## src/rtl/slot_pkg.sv

```systemverilog
// Shared types, geometry and palette for the slot reel renderer.
// Widths here assume the default 8-symbol, 64-row, 512-row strip.
package slot_pkg;

    typedef enum logic [1:0] {
        IDLE,
        SPIN,
        STOPPING
    } reel_state_t;

    localparam int OFF_W = 9;
    localparam int LX_W  = 7;

    localparam logic [10:0] WIN_X0    = 11'd96;
    localparam logic [10:0] WIN_PITCH = 11'd160;
    localparam logic [10:0] WIN_W     = 11'd128;
    localparam logic [9:0]  WIN_Y0    = 10'd144;
    localparam logic [9:0]  WIN_Y1    = 10'd335;
    localparam logic [9:0]  TICK_LINE = 10'd480;

    localparam logic [11:0] BG_COLOR     = 12'h040;
    localparam logic [11:0] BORDER_COLOR = 12'h000;
    localparam logic [11:0] FILL_COLOR   = 12'hFFF;

    localparam logic [5:0]      LY_MIN = 6'd2;
    localparam logic [5:0]      LY_MAX = 6'd61;
    localparam logic [LX_W-1:0] LX_MIN = 7'd2;
    localparam logic [LX_W-1:0] LX_MAX = 7'd125;
    localparam logic [5:0]      IN_Y0  = 6'd8;
    localparam logic [5:0]      IN_Y1  = 6'd55;
    localparam logic [LX_W-1:0] IN_X0  = 7'd32;
    localparam logic [LX_W-1:0] IN_X1  = 7'd95;

    function automatic logic [10:0] win_x0(input int idx);
        return WIN_X0 + 11'(idx) * WIN_PITCH;
    endfunction

    function automatic logic [11:0] sym_color(input logic [2:0] sym);
        logic [11:0] c;
        case (sym)
            3'd0:    c = 12'hF00;
            3'd1:    c = 12'hF80;
            3'd2:    c = 12'hFF0;
            3'd3:    c = 12'h0F0;
            3'd4:    c = 12'h0FF;
            3'd5:    c = 12'h00F;
            3'd6:    c = 12'hF0F;
            default: c = 12'h888;
        endcase
        return c;
    endfunction

endpackage

```

## src/rtl/slot_reel_renderer_reel_ctrl.sv

```systemverilog
// One reel: spin/stop state machine, frame counter, latched target, strip offset.
// Offset moves only on frame ticks; start is taken only while idle, no backpressure.
module reel_ctrl
    import slot_pkg::*;
#(
    parameter int REEL_IDX        = 0,
    parameter int NUM_SYMS        = 8,
    parameter int SYM_H           = 64,
    parameter int SPIN_SPEED      = 8,
    parameter int MIN_SPIN_FRAMES = 60,
    parameter int STAGGER_FRAMES  = 30
) (
    input  logic                        clk,
    input  logic                        reset,
    input  logic                        tick,
    input  logic                        start,
    input  logic [$clog2(NUM_SYMS)-1:0] target,
    output logic [OFF_W-1:0]            offset,
    output logic                        idle
);

    localparam int SYM_W = $clog2(NUM_SYMS);
    localparam int ROW_W = $clog2(SYM_H);
    localparam int LIMIT = MIN_SPIN_FRAMES + REEL_IDX * STAGGER_FRAMES;
    localparam int CNT_W = $clog2(LIMIT + 1);
    localparam logic [CNT_W-1:0] LIMIT_V = CNT_W'(LIMIT);

    reel_state_t      state, state_n;
    logic [CNT_W-1:0] cnt, cnt_n, cnt_inc;
    logic [SYM_W-1:0] tgt, tgt_n;
    logic [OFF_W-1:0] offset_n, adv, stop_off;

    assign adv     = offset + OFF_W'(SPIN_SPEED);
    assign cnt_inc = cnt + CNT_W'(1);
    // Parking one cell above the target puts the target on the centre payline.
    assign stop_off = {tgt - SYM_W'(1), {ROW_W{1'b0}}};
    assign idle     = (state == IDLE);

    always_ff @(posedge clk) begin
        if (reset) begin
            state  <= IDLE;
            cnt    <= '0;
            tgt    <= '0;
            offset <= '0;
        end else begin
            state  <= state_n;
            cnt    <= cnt_n;
            tgt    <= tgt_n;
            offset <= offset_n;
        end
    end

    always_comb begin
        state_n  = state;
        cnt_n    = cnt;
        tgt_n    = tgt;
        offset_n = offset;
        case (state)
            IDLE: begin
                if (start) begin
                    state_n = SPIN;
                    cnt_n   = '0;
                    tgt_n   = target;
                end
            end
            SPIN: begin
                if (tick) begin
                    offset_n = adv;
                    cnt_n    = cnt_inc;
                    if (cnt_inc == LIMIT_V) state_n = STOPPING;
                end
            end
            STOPPING: begin
                if (tick) begin
                    offset_n = adv;
                    if (adv == stop_off) state_n = IDLE;
                end
            end
            default: state_n = IDLE;
        endcase
    end

endmodule

```

## src/rtl/slot_reel_renderer.sv

```systemverilog
// Draws three scrolling slot reels over the VGA raster and runs their spin control.
// Latency 2 cycles from raster/sync inputs to outputs; no backpressure, spin_start ignored while busy.
module slot_reel_renderer
    import slot_pkg::*;
#(
    parameter int NUM_REELS       = 3,
    parameter int NUM_SYMS        = 8,
    parameter int SYM_H           = 64,
    parameter int SPIN_SPEED      = 8,
    parameter int MIN_SPIN_FRAMES = 60,
    parameter int STAGGER_FRAMES  = 30
) (
    input  logic                   clk,
    input  logic                   reset,
    input  logic [10:0]            hcount,
    input  logic [9:0]             vcount,
    input  logic                   active_video,
    input  logic                   hsync,
    input  logic                   vsync,
    input  logic                   spin_start,
    input  logic [NUM_REELS*3-1:0] target_sym,
    output logic [11:0]            rgb,
    output logic                   hsync_out,
    output logic                   vsync_out,
    output logic                   active_out,
    output logic                   busy,
    output logic                   done
);

    localparam int SYM_W = $clog2(NUM_SYMS);
    localparam int ROW_W = $clog2(SYM_H);

    logic                               tick, accept, busy_q;
    logic [NUM_REELS-1:0]               reel_idle;
    logic [NUM_REELS-1:0][OFF_W-1:0]    offsets;

    assign tick   = (hcount == '0) && (vcount == TICK_LINE);
    assign busy   = ~&reel_idle;
    assign accept = spin_start & ~busy;
    assign done   = &reel_idle & busy_q;

    for (genvar i = 0; i < NUM_REELS; i++) begin : g_reel
        reel_ctrl #(
            .REEL_IDX       (i),
            .NUM_SYMS       (NUM_SYMS),
            .SYM_H          (SYM_H),
            .SPIN_SPEED     (SPIN_SPEED),
            .MIN_SPIN_FRAMES(MIN_SPIN_FRAMES),
            .STAGGER_FRAMES (STAGGER_FRAMES)
        ) u_reel (
            .clk   (clk),
            .reset (reset),
            .tick  (tick),
            .start (accept),
            .target(target_sym[SYM_W*i +: SYM_W]),
            .offset(offsets[i]),
            .idle  (reel_idle[i])
        );
    end

    always_ff @(posedge clk) begin
        if (reset) busy_q <= 1'b0;
        else       busy_q <= busy;
    end

    // Stage 1: window hit, cell-local column and strip row.
    logic             hit_c, row_hit;
    logic [LX_W-1:0]  lx_c;
    logic [OFF_W-1:0] ypos_c;

    assign row_hit = (vcount >= WIN_Y0) && (vcount <= WIN_Y1);

    always_comb begin
        hit_c  = 1'b0;
        lx_c   = '0;
        ypos_c = '0;
        for (int i = 0; i < NUM_REELS; i++) begin
            if (row_hit && hcount >= win_x0(i) && hcount < win_x0(i) + WIN_W) begin
                hit_c  = 1'b1;
                lx_c   = LX_W'(hcount - win_x0(i));
                ypos_c = OFF_W'(vcount - WIN_Y0) + offsets[i];
            end
        end
    end

    logic             s1_hit, s1_active, s1_hsync, s1_vsync;
    logic [LX_W-1:0]  s1_lx;
    logic [OFF_W-1:0] s1_ypos;

    always_ff @(posedge clk) begin
        if (reset) begin
            s1_hit    <= 1'b0;
            s1_lx     <= '0;
            s1_ypos   <= '0;
            s1_active <= 1'b0;
            s1_hsync  <= 1'b1;
            s1_vsync  <= 1'b1;
        end else begin
            s1_hit    <= hit_c;
            s1_lx     <= lx_c;
            s1_ypos   <= ypos_c;
            s1_active <= active_video;
            s1_hsync  <= hsync;
            s1_vsync  <= vsync;
        end
    end

    // Stage 2: colour by priority.
    logic [ROW_W-1:0] ly;
    logic [SYM_W-1:0] sym;
    logic             border, inner;
    logic [11:0]      pix_c;

    assign ly     = s1_ypos[ROW_W-1:0];
    assign sym    = s1_ypos[OFF_W-1:ROW_W];
    assign border = (ly < LY_MIN) || (ly > LY_MAX) || (s1_lx < LX_MIN) || (s1_lx > LX_MAX);
    assign inner  = (ly >= IN_Y0) && (ly <= IN_Y1) && (s1_lx >= IN_X0) && (s1_lx <= IN_X1);

    always_comb begin
        pix_c = FILL_COLOR;
        if (!s1_active)   pix_c = 12'h000;
        else if (!s1_hit) pix_c = BG_COLOR;
        else if (border)  pix_c = BORDER_COLOR;
        else if (inner)   pix_c = sym_color(sym);
    end

    always_ff @(posedge clk) begin
        if (reset) begin
            rgb        <= '0;
            hsync_out  <= 1'b1;
            vsync_out  <= 1'b1;
            active_out <= 1'b0;
        end else begin
            rgb        <= pix_c;
            hsync_out  <= s1_hsync;
            vsync_out  <= s1_vsync;
            active_out <= s1_active;
        end
    end

endmodule

```

## config.mk

```make
export PLATFORM = asap7
export DESIGN_NAME = slot_reel_renderer
export DESIGN_NICKNAME = d
export VERILOG_FILES = /design/src/rtl/slot_pkg.sv /design/src/rtl/slot_reel_renderer_reel_ctrl.sv /design/src/rtl/slot_reel_renderer.sv
export SDC_FILE = /design/constraint.sdc
export NUM_CORES = 1
export LEC_CHECK = 0
export BUFFER_PORTS_ARGS = -buffer_cell BUFx2_ASAP7_75t_R
export CAP_MARGIN = 20
export CORE_MARGIN = 1.2
export CORE_UTILIZATION = 30
export CORNER = TC
export CTS_BUF_LIST = BUFx4_ASAP7_75t_R BUFx8_ASAP7_75t_R BUFx16f_ASAP7_75t_R
export DETAILED_ROUTE_END_ITERATION = 7
export PLACE_DENSITY = 0.49
export SLEW_MARGIN = 25
export SYNTH_ARGS = -nofsm -noshare
export SYNTH_HDL_FRONTEND = slang
export SYNTH_HIERARCHICAL = 1
export SYNTH_MINIMUM_KEEP_SIZE = 0
export SYNTH_SLANG_ARGS = --single-unit
```

## constraint.sdc

```tcl
# times in ps, capacitances in fF
create_clock -name clk -period 450 [get_ports clk]
set_input_delay 90 -clock clk [delete_from_list [all_inputs] [get_ports clk]]
set_output_delay 90 -clock clk [all_outputs]
set_load 10 [all_outputs]
```

### Word-level counts from Yosys, hierarchy flattened

Cells that the tools add are included.

| cells by class | value |
|---|---|
| $add $sub $neg | 16 |
| multiply operators | 0 |
| divide/modulo/power cells | 0 |
| $lt $le $gt $ge | 16 |
| equality and inequality tests | 34 |
| shift-type cells | 0 |
| mux-type cells | 37 |
| bitwise gates (word level) | 4 |
| reduce and logical (&&, ||, !) cells | 41 |

Operator list:

| operator | number |
|---|---|
| $pmux W12 S7 | 1 |
| $mux W7 | 8 |
| $pmux W7 S2 | 2 |
| $add A9 B4 Y9 const B | 3 |
| $add A9 B9 Y9 | 3 |
| $eq A9 B9 Y1 | 3 |
| $mux W9 | 3 |
| $mux W2 | 13 |
| $ge A11 B9 Y1 const B | 2 |
| $pmux W2 S3 | 3 |
| $ne A2 B1 Y1 const B | 8 |
| $reduce_and A5 Y1 | 3 |
| $add A7 B1 Y7 const B | 2 |
| $eq A7 B7 Y1 const B | 2 |
| $ne A2 B2 Y1 const B | 7 |
| $mux W12 | 1 |
| $mux W6 | 2 |
| $pmux W6 S2 | 1 |
| $reduce_and A2 Y1 | 6 |
| $reduce_and A3 Y1 | 4 |
| $ge A11 B7 Y1 const B | 1 |
| $logic_and A1 B1 Y1 | 11 |
| $logic_not A11 Y1 | 1 |
| $lt A11 B10 Y1 const B | 1 |
| other kinds (35) | 57 |

| storage, ports and cells | value |
|---|---|
| bits in registers | 98 |
| bits in latches | 0 |
| memory bits (writable) | 0 |
| ROM bits | 0 |
| bits of input ports | 36 |
| output and inout bits | 17 |
| logic and storage cells | 172 |
| memories kept | 0 |

### Longest topological paths before layout

Gate-level depths: netlist of run 1.

| logic depth | value |
|---|---|
| depth in word-level cells | 7 |
| mapped depth | 12 |
| gate-level depth less buffers | 10 |

### Hierarchy

The synthesis of run 1 kept the hierarchy.

By module, submodules not included:

| module | instances | cells an instance | area an instance (um^2) | sequential area each (um^2) |
|---|---|---|---|---|
| slot_reel_renderer | 1 | 337 | 41.961 | 8.456 |
| reel_ctrl (g_reel[1].u_reel) | 1 | 121 | 14.813 | 5.249 |
| reel_ctrl (g_reel[0].u_reel) | 1 | 114 | 14.420 | 4.957 |
| reel_ctrl (g_reel[2].u_reel) | 1 | 110 | 14.201 | 5.249 |

### Least setup slack after synthesis of run 1

No wires, ideal clock.

| timing | value |
|---|---|
| kind | input -> register |
| start point | in vcount[2] |
| end point | reg g_reel[2].u_reel.cnt[5] |
| library setup time | 17.1 ps |
| data arrival time | 482.7 ps |
| data required time | 432.9 ps |
| setup slack | -49.7 ps |
| cell stages on the path | 12 |
| buffers on the path | 3 |
| cell sequence | BUFx3 > BUFx3 > OR4x1 > OR4x1 > OR5x1 > NOR2x1 > INVx1 > OR4x1 > BUFx3 > OR3x1 > XOR2x2 > AND2x2 |

| between the ends | value |
|---|---|
| word-level cells in the longest chain between the ends | 4 |

Ends and longest elaborated chain:

| element | RTL line | source |
|---|---|---|
| from (decl) | slot_reel_renderer.sv:16 | `input logic [9:0] vcount,` |
| $eq A10 B9 Y1 | slot_reel_renderer.sv:37 | `assign tick = (hcount == '0) && (vcount == TICK_LINE);` |
| $logic_and A1 B1 Y1 | slot_reel_renderer.sv:37 |  |
| net tick | slot_reel_renderer.sv:33 | `logic tick, accept, busy_q;` |
| $ne A2 B2 Y1 (no line) | n/a |  |
| $reduce_and A3 Y1 (no line) | n/a |  |
| to (signal assigned) | slot_reel_renderer_reel_ctrl.sv:47 | `cnt <= cnt_n;` |
| to (decl) | slot_reel_renderer_reel_ctrl.sv:29 | `logic [CNT_W-1:0] cnt, cnt_n, cnt_inc;` |

The timed path passes the listed nets, and every way through them passes these cells.
A chain may end at the register's enable or synchronous reset.

### Worst setup path in the final report of run 1

| timing | value |
|---|---|
| start point | reg g_reel[0].u_reel.state[1] |
| end point | out done |

| between the ends | value |
|---|---|
| word-level cells in the longest chain between the ends | 3 |

Ends and longest elaborated chain:

| element | RTL line | source |
|---|---|---|
| from (decl) | slot_reel_renderer_reel_ctrl.sv:28 | `reel_state_t state, state_n;` |
| from (signal assigned) | slot_reel_renderer_reel_ctrl.sv:46 | `state <= state_n;` |
| $logic_not A2 Y1 | slot_reel_renderer_reel_ctrl.sv:37 | `assign idle = (state == IDLE);` |
| net reel_idle[0] | slot_reel_renderer.sv:34 | `logic [NUM_REELS-1:0] reel_idle;` |
| $reduce_and A3 Y1 | slot_reel_renderer.sv:40 | `assign done = &reel_idle & busy_q;` |
| $and A1 B1 Y1 | slot_reel_renderer.sv:40 |  |
| to (decl) | slot_reel_renderer.sv:27 | `output logic done` |

The timed path passes the listed nets, and every way through them passes these cells.

==> results of run 1 <==
==> per-stage QoR <==
| step | setup WS [ps] | power (uW) | instance area, sq um |
|---|---|---|---|
| floorplan | 1.52 | 476 | 86.1 |
| global placement | 12.4 | 501 | 91.2 |
| detailed placement | 9.18 | 504 | 91.2 |
| CTS | 64.7 | 642 | 93.2 |
| global route | 53.1 | 661 | 93.2 |
| finish | 68.9 | 637 | 93.2 |
==> flip-flops by register name, indices dropped and copies added (netlist names), 6 cells and up <==
register	count
rgb	7
s1_lx	6
g_reel.u_reel/state	6
g_reel.u_reel/tgt	9
g_reel.u_reel/cnt	20
g_reel.u_reel/offset	18
s1_ypos	8
==> layout make-up <==
cell class	instances	area (sq um)	share of cell area (%)
multi-input cells	482	54.7	58.6
well taps	122	3.56	3.82
tie cells	9	0.394	0.422
clock buffers	10	1.24	1.33
clock inverters	6	0.758	0.813
repair buffers	68	5.31	5.69
inverters	74	3.40	3.64
flip-flops and latches	82	23.9	25.6
==> Yosys cell counts (25+ instances only) <==
master	instances	area (sq um)
XNOR2x2	40	6.42
AND3x1	30	2.62
INVx1	70	3.06
OA211x2	34	3.97
NOR2x1	29	2.54
OA21x2	28	2.86
DFFHQNx1	82	23.9
XOR2x2	25	4.01
NAND2x1	38	3.32
BUFx2	33	2.41
AND2x2	41	3.59
AO21x1	31	2.71
OR3x1	32	2.80
==> report_power, final <==
group | internal, uW | switching [uW] | total, uW
logic | 111 | 119 | 230
clock network | 58.3 | 85.5 | 144
registers | 243 | 20.6 | 263
total | 412 | 225 | 637
==> cells by family after synthesis <==
group | synth area share, %
DFF | 28.0
AOI/OAI and AO/OA | 22.6
xor gates and xnor gates | 13.6
and+or+nand+nor | 25.6
adders and majority gates | 2.10
other | 0.154
buffers and inverters | 7.91
==> critical path, delay by kind of cell, from the launching register on <==
family / cells / cell delay, ps
DFF: 1 / 88
and+or+nand+nor: 3 / 79
buffers and inverters: 2 / 55
==> routing by layer <==
metal | GRT usage (%) | wire (microns)
M5 | 1.44 | 41
M3 | 11.2 | 819
M4 | 1.67 | 99
M2 | 13.5 | 751
M6 | 0 | 0
M7 | 0 | 0
==> cell usage in the layout, fill, tap and decap left out, drive strengths merged, types with 10 or more instances in the layout <==
cell / count
NAND2: 38
XNOR2: 47
NOR2: 29
OR3: 33
DFFHQN: 82
INV: 79
OR2: 21
OA21: 28
OAI21: 16
OR5: 10
AND3: 30
AO22: 10
AO21: 31
OA211: 34
OR4: 21
AOI21: 12
BUF: 78
AND2: 43
XOR2: 25
==> worst max path at each step <==
stage,cells after the start,endpoint
CTS,5,done
detailed placement,11,g_reel[0].u_reel/cnt[4]$_SDFFE_PP0P_
finish,5,done
global route,5,done
floorplan,12,g_reel[2].u_reel/cnt[5]$_SDFFE_PP0P_
global placement,11,g_reel[0].u_reel/cnt[4]$_SDFFE_PP0P_
==> metrics.md, run 1 <==
| Metric | Value |
|---|---|
| Outcome | complete, no violations |
| Final worst path period share | 84.7% |
| Clock Skew | 4.54 ps |
| Vias per cell | 6.95 |
| Sink Count | 82 |
| Vias in the first global route | 5558 |
| Remaining Overflow, GRT | 0 |
| Crit path largest cell delay | 88 ps |
| R2r endpoint | g_reel[0].u_reel/cnt[4]$_SDFFE_PP0P_ |
| Final #Nets | 765 |
| Die Width | 19.3 microns |
| Worst Hold Endpoint | s1_active$_SDFF_PP0_ |
| Final ANT Viol Nets | 0 |
| Req. time, crit path | 360 ps |
| Initial DRT Pass Iterations | 4 |
| Hold buffer count at cts | 0 |
| R2R depth | 8 |
| Fmax | 2.62 GHz |
| Max Slew Vio Count | 0 |
| Endpoints failing hold | 0 |
| Site Rows | 61 |
| Layout cell share with drive strength beyond 1 | between 40% and 50% |
| Fillers | ~1300 |
| I/O pin count | 53 |
| Final Routed Wirelength | 1710 microns |
| Final setup violation count | 0 |
| Reg2reg start | g_reel[0].u_reel/state[1]$_SDFFE_PP0P_ |
| Critical path class | register to output port |
| # resized after CTS | 0 |
| Commonest register cell after synthesis | DFFHQNx1 |
| Clock network latency to the later pin of the worst-skew pair | about 67 ps |
| Post-Place Cells | 837 |
| Worst setup startpoint | g_reel[0].u_reel/state[1]$_SDFFE_PP0P_ |
| # port buffers | 52 |
| Slowest cell on the critical path | DFFHQNx1 |
| Worst Hold Depth | 2 |
| Static Leak | 0.0846 uW |
| Worst hold slack | 38.1 ps |
| Max-cap violations | 0 |
| Gr usage total | under 10% |
| Htree depth | 3 |
| Routability cong. | 0.571 |
| Slew @ Worst Pin | 106 ps |
| Syn avg cell area | around 0.13 sq um |
| Synth-to-Final Area Change | 9.17% |
| Finished Layout Cells | 853 |
| DRT iter0 DRCs | 141 |
| Cells after synthesis | 682 |
| HP Class | input pin to register |
| CTS Buffer Depth | 2 |
| Clock transition at path regs | 28 ps |
| Largest net degree at the start of global routing | 17 |
| Die ar. | 371 sq um |
| Post-CTS setup buffer count | 0 |
| Min-delay src | active_video |
| #FFs+latches synth | 82 |
| Synth cell types | 48 |
| DR WL/cell | 2.01 microns |
| Reg2Reg Setup Slack | around 110 ps |
| WP data arrival | approximately 290 ps |
| Register area share after synthesis | approximately 28% |
| Slew Limit Headroom | 66.8% |
| Via count | 5927 |
| Pwr dens | 6840 nW/um^2 |
| Final Util | between 30% and 40% |
| Min Tclk post-route | 381 ps |
| N_diodes | 0 |
| Root buffer cell | BUFx4 |
| RSZ-0062 raised after global routing | false |
| Drt drc | 0 |
| Starting Density | between 30% and 40% |
| Crit path cell chain | AND2x4 -> AND3x1 -> INVx1 -> NOR2x1 -> BUFx2 |
| Startpoint types | register |
| CTS tree | built |
| Placeable Area | 277 sq um |
| Area of the mapped netlist | 85.4 sq um |
| Fraction of registers with async set or reset after synthesis | 0% |
| Maximum VDD drop | 1.78 mV |
| Chip height | 19.3 microns |
| Critical path peak fanout | 9 |
| CP Capture Type | output port |
| Hpwl dp | 1350 microns |
| TNS Setup | 0 ps |
| First-pass GRT wire length | 2730 microns |
| Num CTS Buffers | 9 |
| Syn. warnings | 35 |
Note: power is estimated with default switching activity, not from simulation.
==> run 2: changes to the inputs <==
Clock period 450 ps to 340 ps, I/O delays scaled along.
==> run 2 against run 1 <==
Effect of this change: die area stayed put; cell count is 7.4% higher; critical endpoint is now g_reel[1].u_reel/cnt[6]$_SDFFE_PP0P_; worst hold slack worse by 20 ps; register-to-register slack worse by 86 ps; first-iteration DRC count is 18% lower.
==> metrics.md, run 2 (synthesis gave the netlist of run 1 again) <==
| Metric | Value |
|---|---|
| Outcome | complete, no violations |
| Clock network latency to the later pin of the worst-skew pair | 66 ps (about the same) |
| CP Capture Type | register |
| Endpoints failing hold | 0 (unchanged) |
| Hold buffer count at cts | 0 (unchanged) |
| Clock transition at path regs | 27 ps (about the same) |
| Commonest cells after routing, fill and taps aside | DFFHQNx1, BUFx3, INVx1, BUFx2, AND2x2 |
| Final Routed Wirelength | 1770 microns (+3.2%) |
| M4 wire len | 97 microns (-2.0%) |
| Via count | 6280 (+6.0%) |
| M3 wire len | 848 microns (+3.5%) |
| Sink Count | 82 (unchanged) |
| # resized after CTS | 0 (unchanged) |
| Startpoint types | input pin |
| Final ANT Viol Nets | 0 (unchanged) |
| Reg2Reg Setup Slack | 20 ps (-86 ps) |
| Root buffer cell | BUFx4 |
| Max-cap violations | 0 (unchanged) |
| # port buffers | 52 (unchanged) |
| Final setup violation count | 0 (unchanged) |
| Min Tclk post-route | 333 ps |
| Pwr dens | 9200 nW/um^2 (+35%) |
| Final Util | 35.9% (+2.2 points) |
| HP Class | input pin to register |
| Initial DRT Pass Iterations | 4 (unchanged) |
| Largest net degree at the start of global routing | 17 (unchanged) |
| Die ar. | 371 sq um (unchanged) |
| Routability cong. | 0.569 (-0.39%) |
| Biggest regs | g_reel.u_reel/cnt (20), g_reel.u_reel/offset (18), g_reel.u_reel/tgt (9) |
| Slew Limit Headroom | 69.9% (+3.1 points) |
| WP data arrival | 384 ps (+93 ps) |
| Clk network pwr share | 25.8% (+3.2 points) |
| Final #Nets | 828 (+8.2%) |
| Maximum VDD drop | 3.00 mV (+68%) |
| Num CTS Buffers | 9 (unchanged) |
| RSZ-0062 raised after global routing | false |
| Fmax | 3.00 GHz |
| WL M2 | 781 microns (+4.0%) |
| Layout cell share with drive strength beyond 1 | 47.0% (+4.8 points) |
| Htree depth | 3 (unchanged) |
| Chip height | 19.3 microns (unchanged) |
| Post-Place Cells | 901 (+7.6%) |
| Reg power frac | 37.2% (-4.1 points) |
| Clock Skew | 4.97 ps (+0.430 ps) |
| Number of flip-flops in the largest register | 20 (unchanged) |
| Top reg by flops | g_reel.u_reel/cnt |
| Placeable Area | 277 sq um (unchanged) |
| Remaining Overflow, GRT | 0 (unchanged) |
| Worst hold slack | 18.1 ps (-20.0 ps) |
| Synth-to-Final Area Change | 16.3% |
| Switching Share | 33.0% (-2.3 points) |
| Site Rows | 61 (unchanged) |
| Slew @ Worst Pin | 96.2 ps (-10.0 ps) |
| Vias per cell | 6.86 (-1.3%) |
| Post-CTS setup buffer count | 0 (unchanged) |
| Max Slew Vio Count | 0 (unchanged) |
| DR WL/cell | 1.93 microns (-3.9%) |
| Critical path peak fanout | 7 (-2) |
| DRT iter0 DRCs | 115 (-18%) |
| Int Power | 612 uW (+48%) |
| Finished Layout Cells | 916 (+7.4%) |
| CTS Buffer Depth | 2 (unchanged) |
| Req. time, crit path | 391 ps (+31 ps) |
| N_diodes | 0 (unchanged) |
| Sw power | 302 uW (+34%) |
| Hpwl dp | 1440 microns (+6.7%) |
| Drt drc | 0 (unchanged) |
| Final worst path period share | 98.0% |
| Starting Density | 30.9% (unchanged) |
| Fillers | 1353 (+1.3%) |
| Leading cell type in the layout, fill and taps excluded | DFFHQNx1 |
| Gr usage total | 5.79% (+0.087 points) |
| I/O pin count | 53 (unchanged) |
| Combinational power share | 37.0% (+0.9 points) |
| First-pass GRT wire length | 2790 microns (+2.1%) |
| Critical path class | input pin to register |
| Static Leak | 0.0957 uW (+13%) |
| Die Width | 19.3 microns (unchanged) |
| CTS tree | built |
| Vias in the first global route | 5824 (+4.8%) |
run 2: layout make-up:
class	instances	area, sq um	area share, %
multi-input combinational	482	54.7	55.1
sequential	82	23.9	24.1
timing repair buffer	131	10.9	11.0
tap	122	3.56	3.58
inverter	74	3.40	3.42
clock buffer	13	2.06	2.07
tie	9	0.394	0.396
clock inverter	3	0.335	0.338
run 2: stage by stage:
stage	power, uW	instance area (sq um)	setup WS, ps	TNS, ps
6_report	913	99.3	6.94	0
5_1_grt	944	99.3	2.41	0
4_1_cts	920	99.5	2.77	0
3_5_place_dp	691	97.1	-66.5	-2105
3_3_place_gp	688	97.1	-64.5	-2059
2_1_floorplan	630	86.2	-85.3	-1388
run 2: final timing paths:
path | startpoint | cells past startpoint | to
hold reg to reg | s1_vsync$_SDFF_PP1_ | 1 | vsync_out$_SDFF_PP1_
setup / recovery | vcount[0] | 10 | g_reel[1].u_reel/cnt[6]$_SDFFE_PP0P_
hold / removal | active_video | 2 | s1_active$_SDFF_PP0_
setup reg to reg | g_reel[0].u_reel/offset[4]$_SDFFE_PP0P_ | 8 | s1_ypos[7]$_SDFF_PP0_
run 2: power by group through the flow:
stage	Clock [uW]	Sequential [uW]	Combinational (uW)
finish	235	340	338
detailed placement	0	353	338
global placement	0	352	336
global route	249	341	354
CTS	241	340	339
floorplan	0	349	281
run 2: routing by layer:
layer,part of all wire [%],global-route usage [%]
M7,0,0
M6,0,0
M5,2.3,1.35
M4,5.5,1.55
M3,48,11.5
M2,44,13.8
run 2: critical path, stage by stage:
cell     delay [ps]
BUFx2            17
OR4x1            38
OR4x1            32
OR5x1            58
NOR2x2           28
INVx1            21
OR3x2            46
OR2x2            29
OR3x1            31
AOI21x1          12
==> run 3: changes to the inputs <==
Settings changed: SETUP_SLACK_MARGIN from default to 30.0.
==> run 3 against run 2 <==
Effect of this change: first-iteration DRC count is 37% higher; largest power group is now combinational cells; fmax is essentially flat; worst hold slack worse by 2.7 ps; sequential power barely moved; largest cell class unchanged; clock skew down 0.094 ps.
==> metrics.md, run 3 (synthesis gave the netlist of run 1 again) <==
| Metric | Value |
|---|---|
| Final worst path period share | 98.0% (about the same) |
| Routability cong. | 0.550 (-3.3%) |
| Htree depth | 3 (unchanged) |
| Crit path largest cell delay | 57 ps (about the same) |
| Final #Nets | 838 (+1.2%) |
| Slew Limit Headroom | 69.7% (-0.25 points) |
| Top reg by flops | g_reel.u_reel/cnt |
| Gr usage total | 6.06% (+0.26 points) |
| Maximum VDD drop | 2.31 mV (-23%) |
| # port buffers | 52 (unchanged) |
| Chip height | 19.3 microns (unchanged) |
| Drt drc | 0 (unchanged) |
| Die ar. | 371 sq um (unchanged) |
| Post-route worst setup slack | 6.67 ps (-0.269 ps) |
| CP Capture Type | register |
| Final setup violation count | 0 (unchanged) |
| Vias per cell | 6.77 (-1.3%) |
| WL M2 | 774 microns (-0.90%) |
| Max-cap violations | 0 (unchanged) |
| Biggest regs | g_reel.u_reel/cnt (20), g_reel.u_reel/offset (18), g_reel.u_reel/tgt (9) |
| Req. time, crit path | 394 ps (+3 ps) |
| Startpoint types | input pin |
| Die Width | 19.3 microns (unchanged) |
| Hpwl dp | 1480 microns (+2.7%) |
| Final ANT Viol Nets | 0 (unchanged) |
| Final Routed Wirelength | 1840 microns (+4.4%) |
| Pwr dens | 8560 nW/um^2 (-6.9%) |
| DR WL/cell | 1.99 microns (+3.2%) |
| Num CTS Buffers | 9 (unchanged) |
| WP data arrival | 387 ps (+4 ps) |
| Placeable Area | 277 sq um (unchanged) |
| RSZ-0062 raised after global routing | true |
| Crit-path most repeated cell | OR4x1 |
| DRT iter0 DRCs | 157 (+37%) |
| Min Tclk post-route | 333 ps (+0.269 ps) |
| Clock Skew | 4.88 ps (-0.0941 ps) |
| Starting Density | 30.9% (unchanged) |
| CTS Buffer Depth | 2 (unchanged) |
| M4 wire len | 104 microns (+7.2%) |
| Commonest cells after routing, fill and taps aside | DFFHQNx1, BUFx3, INVx1, BUFx2, AND2x2 |
| Endpoints failing hold | 0 (unchanged) |
| Synth-to-Final Area Change | 17.9% |
| Fmax | 3.00 GHz (about the same) |
| Static Leak | 0.0980 uW (+2.4%) |
| Number of flip-flops in the largest register | 20 (unchanged) |
| First-pass GRT wire length | 2890 microns (+3.6%) |
| I/O pin count | 53 (unchanged) |
| Outcome | complete, no violations |
| Root buffer cell | BUFx4 |
| Hold buffer count at cts | 0 (unchanged) |
| Slowest cell on the critical path | OR5x1 |
| M3 wire len | 922 microns (+8.7%) |
| Vias in the first global route | 5898 (+1.3%) |
| N_diodes | 0 (unchanged) |
| Leading cell type in the layout, fill and taps excluded | DFFHQNx1 |
| Max Slew Vio Count | 0 (unchanged) |
| Slew @ Worst Pin | 97.0 ps (+0.801 ps) |
| Critical path peak fanout | 5 (-2) |
| Via count | 6266 (-0.22%) |
| HP Class | input pin to register |
| Sink Count | 82 (unchanged) |
| Critical path class | input pin to register |
| Clock network latency to the later pin of the worst-skew pair | 67 ps (about the same) |
| Initial DRT Pass Iterations | 4 (unchanged) |
| Layout cell share with drive strength beyond 1 | 49.1% (+2.2 points) |
| Clock transition at path regs | 27 ps (about the same) |
| Site Rows | 61 (unchanged) |
| Setup WS pre-CTS | -76.4 ps (-9.81 ps) |
| Crit path cell chain | BUFx12f -> OR4x1 -> OR4x1 -> OR5x1 -> NOR2x2 -> INVx2 -> OR4x1 -> OR3x1 -> XOR2x2 -> AND2x2 |
| Remaining Overflow, GRT | 0 (unchanged) |
| Final Util | 36.4% (+0.50 points) |
| Largest net degree at the start of global routing | 17 (unchanged) |
| CTS tree | built |
## run 3: timing repair
action | 4_1_cts | 5_1_grt
gates resized for setup | 18 | 6
cloned | 1 | 0
setup endpoints to repair | 35 | 31
setup buffers | 3 | 5
pin swaps | 11 | 7
## run 3: final cells by class
type / instances / area (sq um)
clock inverter: 6 / 0.510
clock buffer: 10 / 1.02
fill: 1316 / 176
inverter: 74 / 3.47
timing repair buffer: 140 / 12.5
sequential: 82 / 23.9
tap: 122 / 3.56
tie: 9 / 0.394
multi-input combinational: 483 / 55.4
## run 3: path summary, 6_finish.rpt
path / slack [ps] / endpoint / cells after the start / from
worst max-delay path: 7 / g_reel[2].u_reel/cnt[5]$_SDFFE_PP0P_ / 10 / vcount[0]
worst min-delay path: 15 / s1_lx[1]$_SDFF_PP0_ / 2 / hcount[1]
worst min register to register: 46 / vsync_out$_SDFF_PP1_ / 1 / s1_vsync$_SDFF_PP1_
worst max register to register: 35 / s1_ypos[7]$_SDFF_PP0_ / 9 / g_reel[0].u_reel/offset[5]$_SDFFE_PP0P_
## run 3: through the flow
stage	TNS (ps)	total power, uW	hold WS (ps)	area, sq um	cells
global placement	-2182	694	46.1	97.4	901
detailed placement	-2358	696	46.6	97.4	901
floorplan	-1388	634	45.7	86.5	688
global route	0	894	7.87	101	926
finish	0	862	15.4	101	926
CTS	0	864	14.3	99.9	921
## run 3: worst max-delay path, delay by kind of cell
family	cells	cell delay, ps
AND/OR/NAND/NOR	7	255
XOR/XNOR	1	34
buffers and inverters	2	26
## run 3: layer usage
layer | vias to the layer above | share of wire, % | GRT usage, %
M1 | 2570 | - | -
M2 | 3417 | 42 | 13.6
M3 | 251 | 50 | 12.7
M4 | 28 | 5.6 | 1.68
M5 | 0 | 2.3 | 1.37
M6 | 0 | 0 | 0
M7 | - | 0 | 0
## run 3: where the power goes
group	leakage [uW]	switching [uW]	internal (uW)
Sequential	0.0181	18.3	321
Combinational	0.0782	176	178
Clock	0.00178	107	61.6
